### src/rtl/timer_pkg.sv
// rtl/timer_pkg.sv - shared state encoding and sizing helper for countdown_timer
package timer_pkg;

    typedef enum logic [1:0] {
        ST_IDLE = 2'd0,
        ST_RUN  = 2'd1,
        ST_HOLD = 2'd2,
        ST_DONE = 2'd3
    } state_t;

    function automatic int prescale_width(input int p);
        return ($clog2(p) < 1) ? 1 : $clog2(p);
    endfunction

endpackage

### src/rtl/prescaler_div.sv
// rtl/prescaler_div.sv - divides qualified strobes by PRESCALE, emitting a tick on the last one
module prescaler_div
    import timer_pkg::*;
#(
    parameter int PRESCALE = 1
) (
    input  logic clk,
    input  logic rst,
    input  logic clr,
    input  logic en,
    output logic tick
);

    localparam int            PW   = prescale_width(PRESCALE);
    localparam logic [PW-1:0] LAST = PW'(PRESCALE - 1);

    logic [PW-1:0] cnt;

    assign tick = en & (cnt == LAST);

    always_ff @(posedge clk or negedge rst) begin
        if (!rst) begin
            cnt <= '0;
        end else if (clr) begin
            cnt <= '0;
        end else if (en) begin
            cnt <= tick ? '0 : cnt + PW'(1);
        end
    end

endmodule

### src/rtl/countdown_timer.sv
// rtl/countdown_timer.sv - loadable down-counter with run/hold/done sequencing and prescaled decrement
module countdown_timer
    import timer_pkg::*;
#(
    parameter int W           = 8,
    parameter int PRESCALE    = 1,
    parameter int AUTO_RELOAD = 0
) (
    input  logic         clk,
    input  logic         rst,
    input  logic         load,
    input  logic [W-1:0] load_val,
    input  logic         start,
    input  logic         pause,
    input  logic         decr,
    output logic [W-1:0] q,
    output logic         busy,
    output logic         done
);

    state_t       state, state_nxt;
    logic [W-1:0] reload;
    logic         run_en;
    logic         tick;
    logic         expire;
    logic         reload_ok;
    logic         start_go;
    logic         start_zero;

    // Higher-priority load/pause block the strobe before it reaches the divider.
    assign run_en     = (state == ST_RUN) & decr & ~pause & ~load;
    assign expire     = tick & (q == W'(1));
    assign reload_ok  = (AUTO_RELOAD != 0) && (reload != '0);
    assign start_go   = ~load & ~pause & start;
    assign start_zero = (state == ST_IDLE) & start_go & (q == '0);
    assign busy       = (state == ST_RUN) || (state == ST_HOLD);

    prescaler_div #(
        .PRESCALE(PRESCALE)
    ) u_div (
        .clk  (clk),
        .rst  (rst),
        .clr  (load),
        .en   (run_en),
        .tick (tick)
    );

    always_comb begin
        state_nxt = state;
        if (load) begin
            state_nxt = ST_IDLE;
        end else begin
            case (state)
                ST_IDLE: if (start_go) state_nxt = (q == '0) ? ST_DONE : ST_RUN;
                ST_RUN: begin
                    if (pause)                       state_nxt = ST_HOLD;
                    else if (expire && !reload_ok)   state_nxt = ST_DONE;
                end
                ST_HOLD: if (start_go) state_nxt = ST_RUN;
                default: state_nxt = state;
            endcase
        end
    end

    always_ff @(posedge clk or negedge rst) begin
        if (!rst) state <= ST_IDLE;
        else      state <= state_nxt;
    end

    always_ff @(posedge clk or negedge rst) begin
        if (!rst) begin
            q      <= '0;
            reload <= '0;
            done   <= 1'b0;
        end else if (load) begin
            q      <= load_val;
            reload <= load_val;
            done   <= 1'b0;
        end else begin
            // A reload of 1 could expire every cycle; the pulse is kept isolated.
            done <= (expire | start_zero) & ~done;
            if (tick && q != '0) begin
                q <= (expire && reload_ok) ? reload : q - W'(1);
            end
        end
    end

endmodule

### config.mk
export PLATFORM = ihp-sg13g2
export DESIGN_NAME = countdown_timer
export DESIGN_NICKNAME = d
export VERILOG_FILES = /design/src/rtl/timer_pkg.sv /design/src/rtl/prescaler_div.sv /design/src/rtl/countdown_timer.sv
export SDC_FILE = /design/constraint.sdc
export NUM_CORES = 1
export LEC_CHECK = 0
export BUFFER_PORTS_ARGS = -buffer_cell sg13g2_buf_2
export CORE_AREA = 24 24 87 90
export DETAILED_ROUTE_END_ITERATION = 7
export DIE_AREA = 0 0 111 114
export GPL_ROUTABILITY_DRIVEN = 1
export PLACE_DENSITY = 0.68
export REMOVE_ABC_BUFFERS = 1
export SETUP_SLACK_MARGIN = 0.3
export SYNTH_ARGS = -nofsm -noshare
export SYNTH_HDL_FRONTEND = slang
export SYNTH_SLANG_ARGS = --single-unit
### constraint.sdc
create_clock -name clk -period 1 [get_ports clk]
set_input_delay 0 -clock clk [delete_from_list [all_inputs] [get_ports clk]]
set_output_delay 0 -clock clk [all_outputs]
set_load 0.1 [all_outputs]
* Word-level counts from Yosys, hierarchy flattened
Cells that the tools add are included.
Storage, ports and cells: bits in registers 12, bits of input ports 14, output and inout bits 10, word-level logic and storage cells 49
Operators by class: add/subtract/negate cells 2, eq/ne operators 6, multiplexer cells 13, bitwise gates (word level) 15, reductions and logical operators 9
Operators by type and width (number):
- 8-bit two-way mux | 2
- 2-bit two-way mux | 6
- 1-bit bitwise AND | 10
- 8-bit by 1-bit == test with 1-bit output, second input constant | 1
- 8-bit logical NOT | 1
- 8-bit nonzero test | 1
- 8-bit by 1-bit subtractor with 8-bit output, second input constant | 1
- 3-bit inequality test, second input constant | 2
- 2-bit one-hot mux with 3 select lines | 1
- 1-bit two-way mux | 4
- 4-bit inequality test, second input constant | 1
- 1-bit inverter | 4
- 4-bit AND reduction | 1
- 2-bit nonzero test | 2
- 4-bit nonzero test | 1
- 2-bit by 1-bit == test with 1-bit output, second input constant | 1
- 2-bit == test, second input constant | 1
- 2-bit logical NOT | 1
- 1-bit adder, second input constant | 1
- 1-bit logical AND | 1
- 1-bit logical OR | 1
- 1-bit OR | 1

* Depth between registers and ports, before layout
Gate-level depths: netlist of the first run.
depth after elaboration 10, mapped depth 5, mapped depth without buffers 4

* By module
From an unflattened synthesis of the first run, not the netlist that was laid out.
Unflattened totals: cell total of the unflattened synthesis 82, area, all modules 1253.6 sq um
Modules (own cells, without submodules):
- countdown_timer | times used 1, cells an instance 78, area each 1171.9 sq um, seq. area each 538.9 sq um
- prescaler_div | times used 1, cells an instance 4, area each 81.6 sq um, seq. area each 49.0 sq um

* Worst setup path after synthesis of the first run
Ideal clock, no wire load.
path kind flip-flop to flip-flop, start point register q[0], end point register q[3], library setup time 0.122 ns, arrival time 1.205 ns, setup slack -0.327 ns, cell stages (with the launch flop) 5, cell sequence dfrbpq_1 or4_1 nor4_2 mux2_1 mux2_1
On the way: word-level cells in the longest chain between the ends 3, elaborated cells on any way between the ends 6
RTL lines:
- start: declaration | line countdown_timer.sv:16 | output logic [W-1:0] q,
- start signal: assignment | line countdown_timer.sv:76 | q <= load_val;
- start signal: assignment | line countdown_timer.sv:83 | q <= (expire && reload_ok) ? reload : q - W'(1);
- 8-bit by 1-bit subtractor with 8-bit output or 8-bit nonzero test (tied branches) | line countdown_timer.sv:83, countdown_timer.sv:82
- 8-bit two-way mux or 1-bit logical AND (tied branches) | line countdown_timer.sv:82 | if (tick && q != '0) begin
- 8-bit two-way mux or 2-bit nonzero test (tied branches)
Several ways; a longest one is shown, not always the timed one. The select of a mux whose other input is x is not followed. A chain may end at the register's enable or synchronous reset.

* Final worst setup path of the first run
start point register q[0], end point register q[4]
Same word-level chain as after synthesis.

==> results.toml, run 1 <==
[sta]
setup_slack_ps = 20.7
worst_pin_slew_ps = 215
period_needed_ps = 979
whs_ps = 6.49
skew_ps = 0.838
fin_crit_sh = 0.979
fmax_mhz = 1020
finalMaxSlewViolations = 0
rsz0062_at_grt = "true"
drv_fanout = 0
slew_headroom = 0.914
hold_viol_final = 0
finalSetupViolCount = 0

[floorplan]
pin_count = 24
die_x_um = 111
core_sq_mm = 0.00380
start_util = 0.353
num_rows = 16
die_area_sq_mm = 0.0127
die_h_um = 114
taps = 0

[final_layout]
area_growth_pct = 41.5
drive_gt1_frac = 0.375
stdcell_area_sq_mm = 0.00190
diodes = 0
num-nets-final = 144

[route]
wire_per_inst_um = 24.3
ant_nets = 0
post_drt_via_cell_ratio = 6.05
drt_first_pass_iters = 4
dr_total_vias = 774
post-route-drc-count = 0
wl_um = 3120
drt-initial-drc-count = 67

[worst_setup_path]
cp_slowest_cell = "or4_1"
crit_required_ps = 1050
worstPathMaxFanout = 4
path_class = "reg2reg"
ff2ff_path_depth = 5
cp.arrival_ps = 1030
cp-start-kind = "register"
cp-end-kind = "register"
path_cells = "or4_1, nor4_2, buf_2, a21o_1, nand3_1"
max_stage_delay_ps = 220

[flow_run]
maxCapViolations = 0

[logic_synthesis]
ys_types = 27
synth_top_area_frac = 0.438
netlist_top_cells_count = "dfrbpq_1 (12), nand2_1 (7), o21ai_1 (7)"
yosysSeqAreaShare = 0.438
postSynthAreaPerCell_sq_um = 16.2
synth.largest_area_cell = "dfrbpq_1"
syn-cell-area_sq_mm = 0.00134
synthCells = 83
synth_most_common_cell = "dfrbpq_1"
synth_warnings = 1
synth_flop_cell = "dfrbpq_1"
synth_area_leaders = "dfrbpq_1 (44%), o21ai_1 (4.7%), a21oi_1 (4.1%), a22oi_1 (4.0%), nand2_1 (3.8%)"
yosys_register_bits = 12

[power]
totalPowerFinal_w = 0.00117
power_density_mw_per_mm2 = 617
ir_drop_mv = 7.14
leakage_nw = 132

[min_path]
hp-class = "in2reg"
hold_depth = 3

[outcome]
outcome = "finished, final reports clean"

[place]
dp_hpwl_um = 2400
gp_congestion = 0.497
io_buffers = 23
place_ws_ps = 10.5
post_dp_cell_area_sq_mm = 0.00158

[clock_tree]
clk_pin_slew_ps = 70
numCtsBuffers = 3
cts_buffer_depth = 2
htreeDepth = 1
cts_tree = "done"
worstSkewPairLatency_ps = 160
cts.sinks = 12
cts-root-buf = "buf_2"

[grt]
grt_max_degree = 9
grt_pass1_vias = 796
grt_antenna_before_repair = 0
grt.total_usage = 0.0361
overflow = 0
grt_pass1_wl_um = 5000
## power by group
part	total, W	internal, W	switching [W]
clock	0.000155	0.0000601	0.0000946
combinational	0.000317	0.000121	0.000196
sequential	0.000699	0.000679	0.0000199
total	0.00117	0.000860	0.000310
## logic make-up (layout without fill, tap and decap cells)
logic type      after synthesis  in the layout  share of synthesized area
simple gates                 40             40                      0.307
compound gates               21             21                      0.158
flops                        12             12                      0.438
buf+inv                       7             52                     0.0582
mux                           2              2                     0.0271
xor+xnor                      1              1                     0.0108
## cells in the final DEF (no fill, tap or decap)
cell,netlist,final
a21o_1,2,2
buf_8,2,8
a22oi_1,5,5
buf_1,2,13
dfrbpq_1,12,7
a221oi_1,1,1
nand2_1,7,5
nand3b_1,3,3
buf_4,0,4
a21oi_1,6,5
nand2_2,0,2
and2_1,2,1
nand2b_1,5,5
o21ai_1,7,7
nand4_1,1,1
and2_2,0,1
buf_2,0,22
mux2_1,2,2
dfrbpq_2,0,5
and4_1,1,1
nor3_1,4,4
nor2b_1,1,1
xor2_1,1,1
or3_1,1,1
nor4_2,2,4
or4_1,3,3
nor2_1,4,4
dlygate4sd3_1,0,2
a21oi_2,0,1
inv_1,3,3
or2_2,1,1
or2_1,1,1
nand3_1,2,2
## metrics by stage
| step | util | instances | setup TNS (ps) |
|---|---|---|---|
| after CTS | 0.458 | 125 | 0 |
| after global placement | 0.416 | 114 | 0 |
| after detailed placement | 0.416 | 114 | 0 |
| after floorplan | - | 79 | -1380 |
| final | 0.499 | 128 | 0 |
| after global routing | 0.499 | 128 | -116 |
## critical path, delay by kind of cell, from the launching register on
family | cells | cell delay (ps)
DFF | 1 | 200
and+or+nand+nor | 3 | 420
buffers and inverters | 1 | 130
AOI/OAI and AO/OA | 1 | 100
## what timing repair did
item / 4_1_cts / 5_1_grt
hold buffers: 1 / 1
hold endpoints to repair: 1 / 1
setup buffers: 7 / 2
pin swaps: 4 / 13
resized for setup: 14 / 20
setup endpoints to repair: 15 / 17
## area by class of cell
| type | instances | area (sq um) |
|---|---|---|
| flip-flops and latches | 12 | 597 |
| clock buffers | 3 | 27.2 |
| fillers | 228 | 1910 |
| inverters | 3 | 16.3 |
| multi-input cells | 64 | 711 |
| repair buffers | 46 | 546 |
## routing by layer
| metal | wire length [um] | vias to the layer above | track usage |
|---|---|---|---|
| Metal2 | 1680 | 353 | 0.0949 |
| Metal5 | 0 | - | 0 |
| Metal4 | 86 | 0 | 0 |
| Metal1 | - | 403 | - |
| Metal3 | 1350 | 18 | 0.0548 |
## registers in the layout, summed over array words and instances, names as in the netlist
signal / count
u_div.cnt: 1
done: 1
q: 8
state: 2
## path summary, 6_finish.rpt
path                       slack, ps   endpoint         from
max reg2reg                       20       q[4]         q[0]
max in group asynchronous        700  u_div.cnt          rst
min reg2reg                      270       done         done
min in group asynchronous         90       q[0]          rst
min                                6       q[6]  load_val[6]
max                               20       q[4]         q[0]
No activity file was read; power rests on OpenSTA's default activity.
==> run 2, diff against run 1 <==
--- a/config.mk
+++ b/config.mk
@@ -6,9 +6,9 @@
 export NUM_CORES = 1
 export LEC_CHECK = 0
 export BUFFER_PORTS_ARGS = -buffer_cell sg13g2_buf_2
-export CORE_AREA = 24 24 87 90
+export CORE_AREA = 20 20 83 86
 export DETAILED_ROUTE_END_ITERATION = 7
-export DIE_AREA = 0 0 111 114
+export DIE_AREA = 0 0 103 106
 export GPL_ROUTABILITY_DRIVEN = 1
 export PLACE_DENSITY = 0.68
 export REMOVE_ABC_BUFFERS = 1
==> run 2 against run 1 <==
Compared with the run above: the run now ends with negative setup slack unresolved; core utilization up 2.6 points; power rose by 1.8%; cell count is 6.3% higher; hold slack improved by 4.4 ps.
==> results.toml, run 2 (same netlist as run 1, synthesis figures left out) <==
[outcome]
outcome = "finished, violations left"
violations = "negative setup slack"

[final_layout]
num-nets-final = 152
layout.cells.non_filler = 136
drive_gt1_frac = 0.397
final_common_cell = "buf_2"
largest-register = "q"
fill_cells = 224
largest_reg_flops = 8
post-route-util = 0.525
ff_latch_area_sq_um = 601
area_growth_pct = 47.8
multiInputGateArea_sq_um = 735
final_cell_mix = "buf_2 (26), buf_1 (19), o21ai_1 (7), dfrbpq_2 (7)"
diodes = 0
top_regs = "q (8), state (2)"

[clock_tree]
clk_pin_slew_ps = 70
htreeDepth = 1
cts_tree = "done"
numCtsBuffers = 3
cts.sinks = 12
cts-root-buf = "buf_2"
worstSkewPairLatency_ps = 170
cts_buffer_depth = 2

[route]
post-route-drc-count = 0
drt-initial-drc-count = 44
wire_per_inst_um = 24.3
drt_first_pass_iters = 4
wl_um = 3300
post_drt_via_cell_ratio = 5.68
dr_total_vias = 773
ant_nets = 0

[power]
totalPowerFinal_w = 0.00119
power.net_switching_w = 0.000321
ir_drop_mv = 5.40
pwr-share-seq = 0.589
pwr-share-clk = 0.131
p_int_w = 0.000871
leakage_nw = 125
power_density_mw_per_mm2 = 601
p_comb_frac = 0.280
p_sw_frac = 0.269

[sta]
slew_headroom = 0.913
worst_pin_slew_ps = 218
finalSetupViolCount = 1
drv_fanout = 0
finalMaxSlewViolations = 0
period_needed_ps = 1010
whs_ps = 10.8
timing.setup.tns_ps = -8.60
hold_viol_final = 0
fmax_mhz = 991
rsz0062_at_grt = "true"
setup_slack_ps = -8.60
skew_ps = 3.01
fin_crit_sh = 1.01

[grt]
grt_max_degree = 8
grt_antenna_before_repair = 0
grt_pass1_vias = 813
grt.total_usage = 0.0437
overflow = 0
grt_pass1_wl_um = 5090

[worst_setup_path]
path_class = "reg2reg"
reg2reg_slack_ps = -9
worstPathMaxFanout = 4
cp-start-kind = "register"
crit_required_ps = 1060
cp-end-kind = "register"
cp.arrival_ps = 1070

[floorplan]
die_x_um = 103
die_area_sq_mm = 0.0109
pin_count = 24
num_rows = 16
die_h_um = 106
start_util = 0.355
core_sq_mm = 0.00377
taps = 0

[flow_run]
maxCapViolations = 0

[place]
dp.cells = 118
io_buffers = 23
gp_congestion = 0.526
dp_hpwl_um = 2360

[min_path]
hp-class = "in2reg"
run 2: changes by cell type in the layout (fill, tap and decap cells not counted), sizes merged:
cell	before	now
dlygate4sd3	2	3
buf	47	54
run 2: stage by stage:
stage	setup WS, ps	instance area [sq um]
floorplan	-327	1280
global placement	27.8	1610
detailed placement	-5.70	1610
CTS	5.24	1820
global route	-76.4	1980
finish	-8.60	1980
run 2: layout make-up:
class	instances	area share
Multi-Input combinational cell	64	0.371
Timing Repair Buffer	54	0.304
Clock buffer	3	0.0137
Inverter	3	0.00824
Sequential cell	12	0.303
run 2: layer usage:
metal   GRT usage  up-vias  wire length, um
Metal5          0        -                0
Metal1          -      420                -
Metal3     0.0632       12             1380
Metal2      0.120      341             1860
Metal4          0        0               60
run 2: final timing paths:
path	startpoint	to	cells after the start
max in group asynchronous	rst	q[4]	2
worst max-delay path	state[1]	q[6]	5
min in group asynchronous	rst	q[0]	1
worst max register to register	state[1]	q[6]	5
worst min-delay path	load_val[0]	q[0]	3
worst min register to register	done	done	1
run 2: power by group through the flow:
stage                     clock (W)  combinational [W]  sequential (W)
after detailed placement          0           0.000265        0.000704
after CTS                  0.000164           0.000302        0.000697
after global placement            0           0.000262        0.000702
after global routing       0.000183           0.000352        0.000703
after floorplan                   0          0.0000703        0.000809
final                      0.000156           0.000333        0.000702
run 2: worst max-delay path, stage by stage (launching register included):
cell and delay [ps]:
dfrbpq_2 220, buf_8 80, nor4_2 150, nand4_1 190
or4_1 220, nand3_1 40
run 2: repair_timing:
item,4_1_cts,5_1_grt
pin swaps,7,12
endpoints found under the setup margin,15,17
setup buffers,6,6
gates resized for setup,21,16
hold endpoints to repair,2,1
hold buffers,2,1
==> run 3, diff against run 2 <==
--- a/config.mk
+++ b/config.mk
@@ -5,12 +5,14 @@
 export SDC_FILE = /design/constraint.sdc
 export NUM_CORES = 1
 export LEC_CHECK = 0
-export BUFFER_PORTS_ARGS = -buffer_cell sg13g2_buf_2
+export ABC_AREA = 1
 export CORE_AREA = 20 20 83 86
+export CTS_BUF_LIST = sg13g2_buf_4
 export DETAILED_ROUTE_END_ITERATION = 7
 export DIE_AREA = 0 0 103 106
+export DONT_BUFFER_PORTS = 1
 export GPL_ROUTABILITY_DRIVEN = 1
-export PLACE_DENSITY = 0.68
+export PLACE_DENSITY = 0.6
 export REMOVE_ABC_BUFFERS = 1
 export SETUP_SLACK_MARGIN = 0.3
 export SYNTH_ARGS = -nofsm -noshare
==> run 3 against run 2 <==
Compared with the run above: the flow now finishes without violations; core utilization decreased by 1.7 points; clock power increased by 43%; largest cell class unchanged; first-iteration DRC count is 48% lower; area after synthesis up 0.95%; sequential share of layout area increased by 0.84 points; largest power group unchanged; combinational power increased by 100%; synthesized cell count up 24%; sequential power rose by 10%.
==> results.toml, run 3 <==
[final_layout]
diodes = 0
final_common_cell = "buf_1"
final_cell_mix = "buf_1 (18), nand2_1 (16), nand3_1 (12)"
area_growth_pct = 41.6
stdcell_area_sq_mm = 0.00192
layout.cells.non_filler = 147
top_regs = "q (8), state (2)"
num-nets-final = 163
largest_reg_flops = 8
drive_gt1_frac = 0.327
largest-register = "q"

[worst_setup_path]
cp_slowest_cell = "dfrbpq_2"
path_cells = "inv_2, nor2_2, buf_1, buf_1, inv_1, nor2b_1, nand2_2, nand2_2, nand2_2, nand2_1"
path_class = "reg2reg"
cp_num_buf_inv = 4
ff2ff_path_depth = 10
cp_top_family = "simple AND/OR/NAND/NOR gates"
cp.arrival_ps = 1030
critPathLaunch = "state[0]"
r2r-end = "state[1]"
rr_startpoint = "state[0]"
crit_cells = 10
crit_required_ps = 1060
worstSetupEndpoint = "state[1]"
cp-start-kind = "register"
cp-end-kind = "register"
reg2reg_slack_ps = 30
max_stage_delay_ps = 200
worstPathMaxFanout = 4
cp_common_cell = "nand2_2"

[floorplan]
num_rows = 16
start_util = 0.359
core_sq_mm = 0.00377
die_area_sq_mm = 0.0109
pin_count = 24
taps = 0
die_h_um = 106
die_x_um = 103

[outcome]
outcome = "finished, final reports clean"

[sta]
rsz0062_at_grt = "true"
worst_pin_slew_ps = 248
fin_crit_sh = 0.967
drv_fanout = 0
finalMaxSlewViolations = 0
hold_viol_final = 0
period_needed_ps = 967
timing.setup.tns_ps = 0
skew_ps = 0.783
fmax_mhz = 1030
slew_headroom = 0.901
finalSetupViolCount = 0

[logic_synthesis]
syn-cell-area_sq_mm = 0.00135
synth.largest_area_cell = "dfrbpq_1"
synthCells = 103
synthMuxAreaShare = 0
synth_top_area_frac = 0.434
synth_comb_area_leader = "simple AND/OR/NAND/NOR gates"
synthSimpleGateAreaFrac = 0.365
synth_warnings = 1
synth_flop_cell = "dfrbpq_1"
netlist_top_cells_count = "nand2_1 (22), dfrbpq_1 (12), nand3_1 (12)"
ys_types = 18
yosys_register_bits = 12
yosysSeqAreaShare = 0.434
postSynthAreaPerCell_sq_um = 13.1
synth-compound-area-share = 0.123
synth_area_leaders = "dfrbpq_1 (43%), nand2_1 (12%), nand3_1 (8.0%), a21oi_1 (6.0%), o21ai_1 (5.4%)"
synth_xor_area_frac = 0.0214
synth_most_common_cell = "nand2_1"

[clock_tree]
cts-root-buf = "buf_4"
htreeDepth = 1
worstSkewPairLatency_ps = 170
numCtsBuffers = 3
cts_buffer_depth = 2
cts.sinks = 12
cts_tree = "done"
clk_pin_slew_ps = 50

[power]
leakage_nw = 125
p_comb_frac = 0.404
totalPowerFinal_w = 0.00167
p_sw_frac = 0.353
pwr-share-seq = 0.462
p_int_w = 0.00108
ir_drop_mv = 4.57
power_density_mw_per_mm2 = 872
power.net_switching_w = 0.000589
pwr-share-clk = 0.133

[place]
gp_congestion = 0.519
post_dp_cell_area_sq_mm = 0.00148
dp.cells = 119
io_buffers = 0
dp_hpwl_um = 2290

[route]
dr_total_vias = 820
metal2Wirelength_um = 1770
wl_metal3_um = 1480
post_drt_via_cell_ratio = 5.58
wl_metal4_um = 64
wire_per_inst_um = 22.6
drt-initial-drc-count = 23
drt_first_pass_iters = 4
ant_nets = 0
wl_um = 3320
post-route-drc-count = 0

[flow_run]
maxCapViolations = 0

[grt]
grt_pass1_vias = 823
grt_max_degree = 13
grt_pass1_wl_um = 5220
overflow = 0
grt.total_usage = 0.0444
grt_antenna_before_repair = 0

[min_path]
hp-class = "in2reg"
run 3: stage by stage:
step,hold WS [ps],worst slack (ps),utilization
6_report,16.2,32.6,0.508
5_1_grt,30.0,-52.1,0.508
4_1_cts,10.5,77.0,0.491
3_5_place_dp,103,5.57,0.391
3_3_place_gp,103,47.5,0.391
2_1_floorplan,97.0,-227,-
run 3: power by group through the flow:
stage / clock network, W / registers [W] / logic [W]
after CTS: 0.000224 / 0.000766 / 0.000648
after global placement: 0 / 0.000764 / 0.000503
after global routing: 0.000245 / 0.000777 / 0.000718
after floorplan: 0 / 0.000935 / 0.000235
final: 0.000223 / 0.000772 / 0.000676
after detailed placement: 0 / 0.000767 / 0.000509
run 3: metal layers:
metal,up-vias,part of all wire,GRT usage
Metal2,375,0.53,0.114
Metal4,0,0.019,0
Metal1,431,-,-
Metal3,14,0.45,0.0701
Metal5,-,0,0
run 3: cells by family after synthesis:
family | Yosys count
xor+xnor | 2
compound gates | 18
flops | 12
simple gates | 58
buf+inv | 13
run 3: how the worst min path moves through the flow:
| stage | to | start | cells after the start | slack (ps) |
|---|---|---|---|---|
| 2_1_floorplan | done | rst | 0 | 100 |
| 3_3_place_gp | q[4] | rst | 0 | 100 |
| 3_5_place_dp | q[2] | rst | 0 | 100 |
| 4_1_cts | q[0] | load | 4 | 10 |
| 5_1_grt | q[1] | load_val[1] | 4 | 30 |
| 6_report | q[0] | load | 4 | 20 |
run 3: worst reg2reg max path: cells and delay by family, from the launching register on:
family	cells	stage delay, ps
simple gates	6	430
buf+inv	4	230
flops	1	200
run 3: area by class of cell:
type	count	area, sq um
Fill cell	241	1860
Timing Repair Buffer	43	468
Inverter	11	61.7
Multi-Input combinational cell	78	746
Sequential cell	12	597
Clock buffer	3	43.5
run 3: what timing repair did:
action                                 in CTS  in global routing
setup buffers                              13                  1
endpoints found under the hold margin      20                  0
hold buffers                                9                  0
pin swaps                                   9                  4
setup endpoints to repair                  19                 16
gates resized for setup                    26                 11
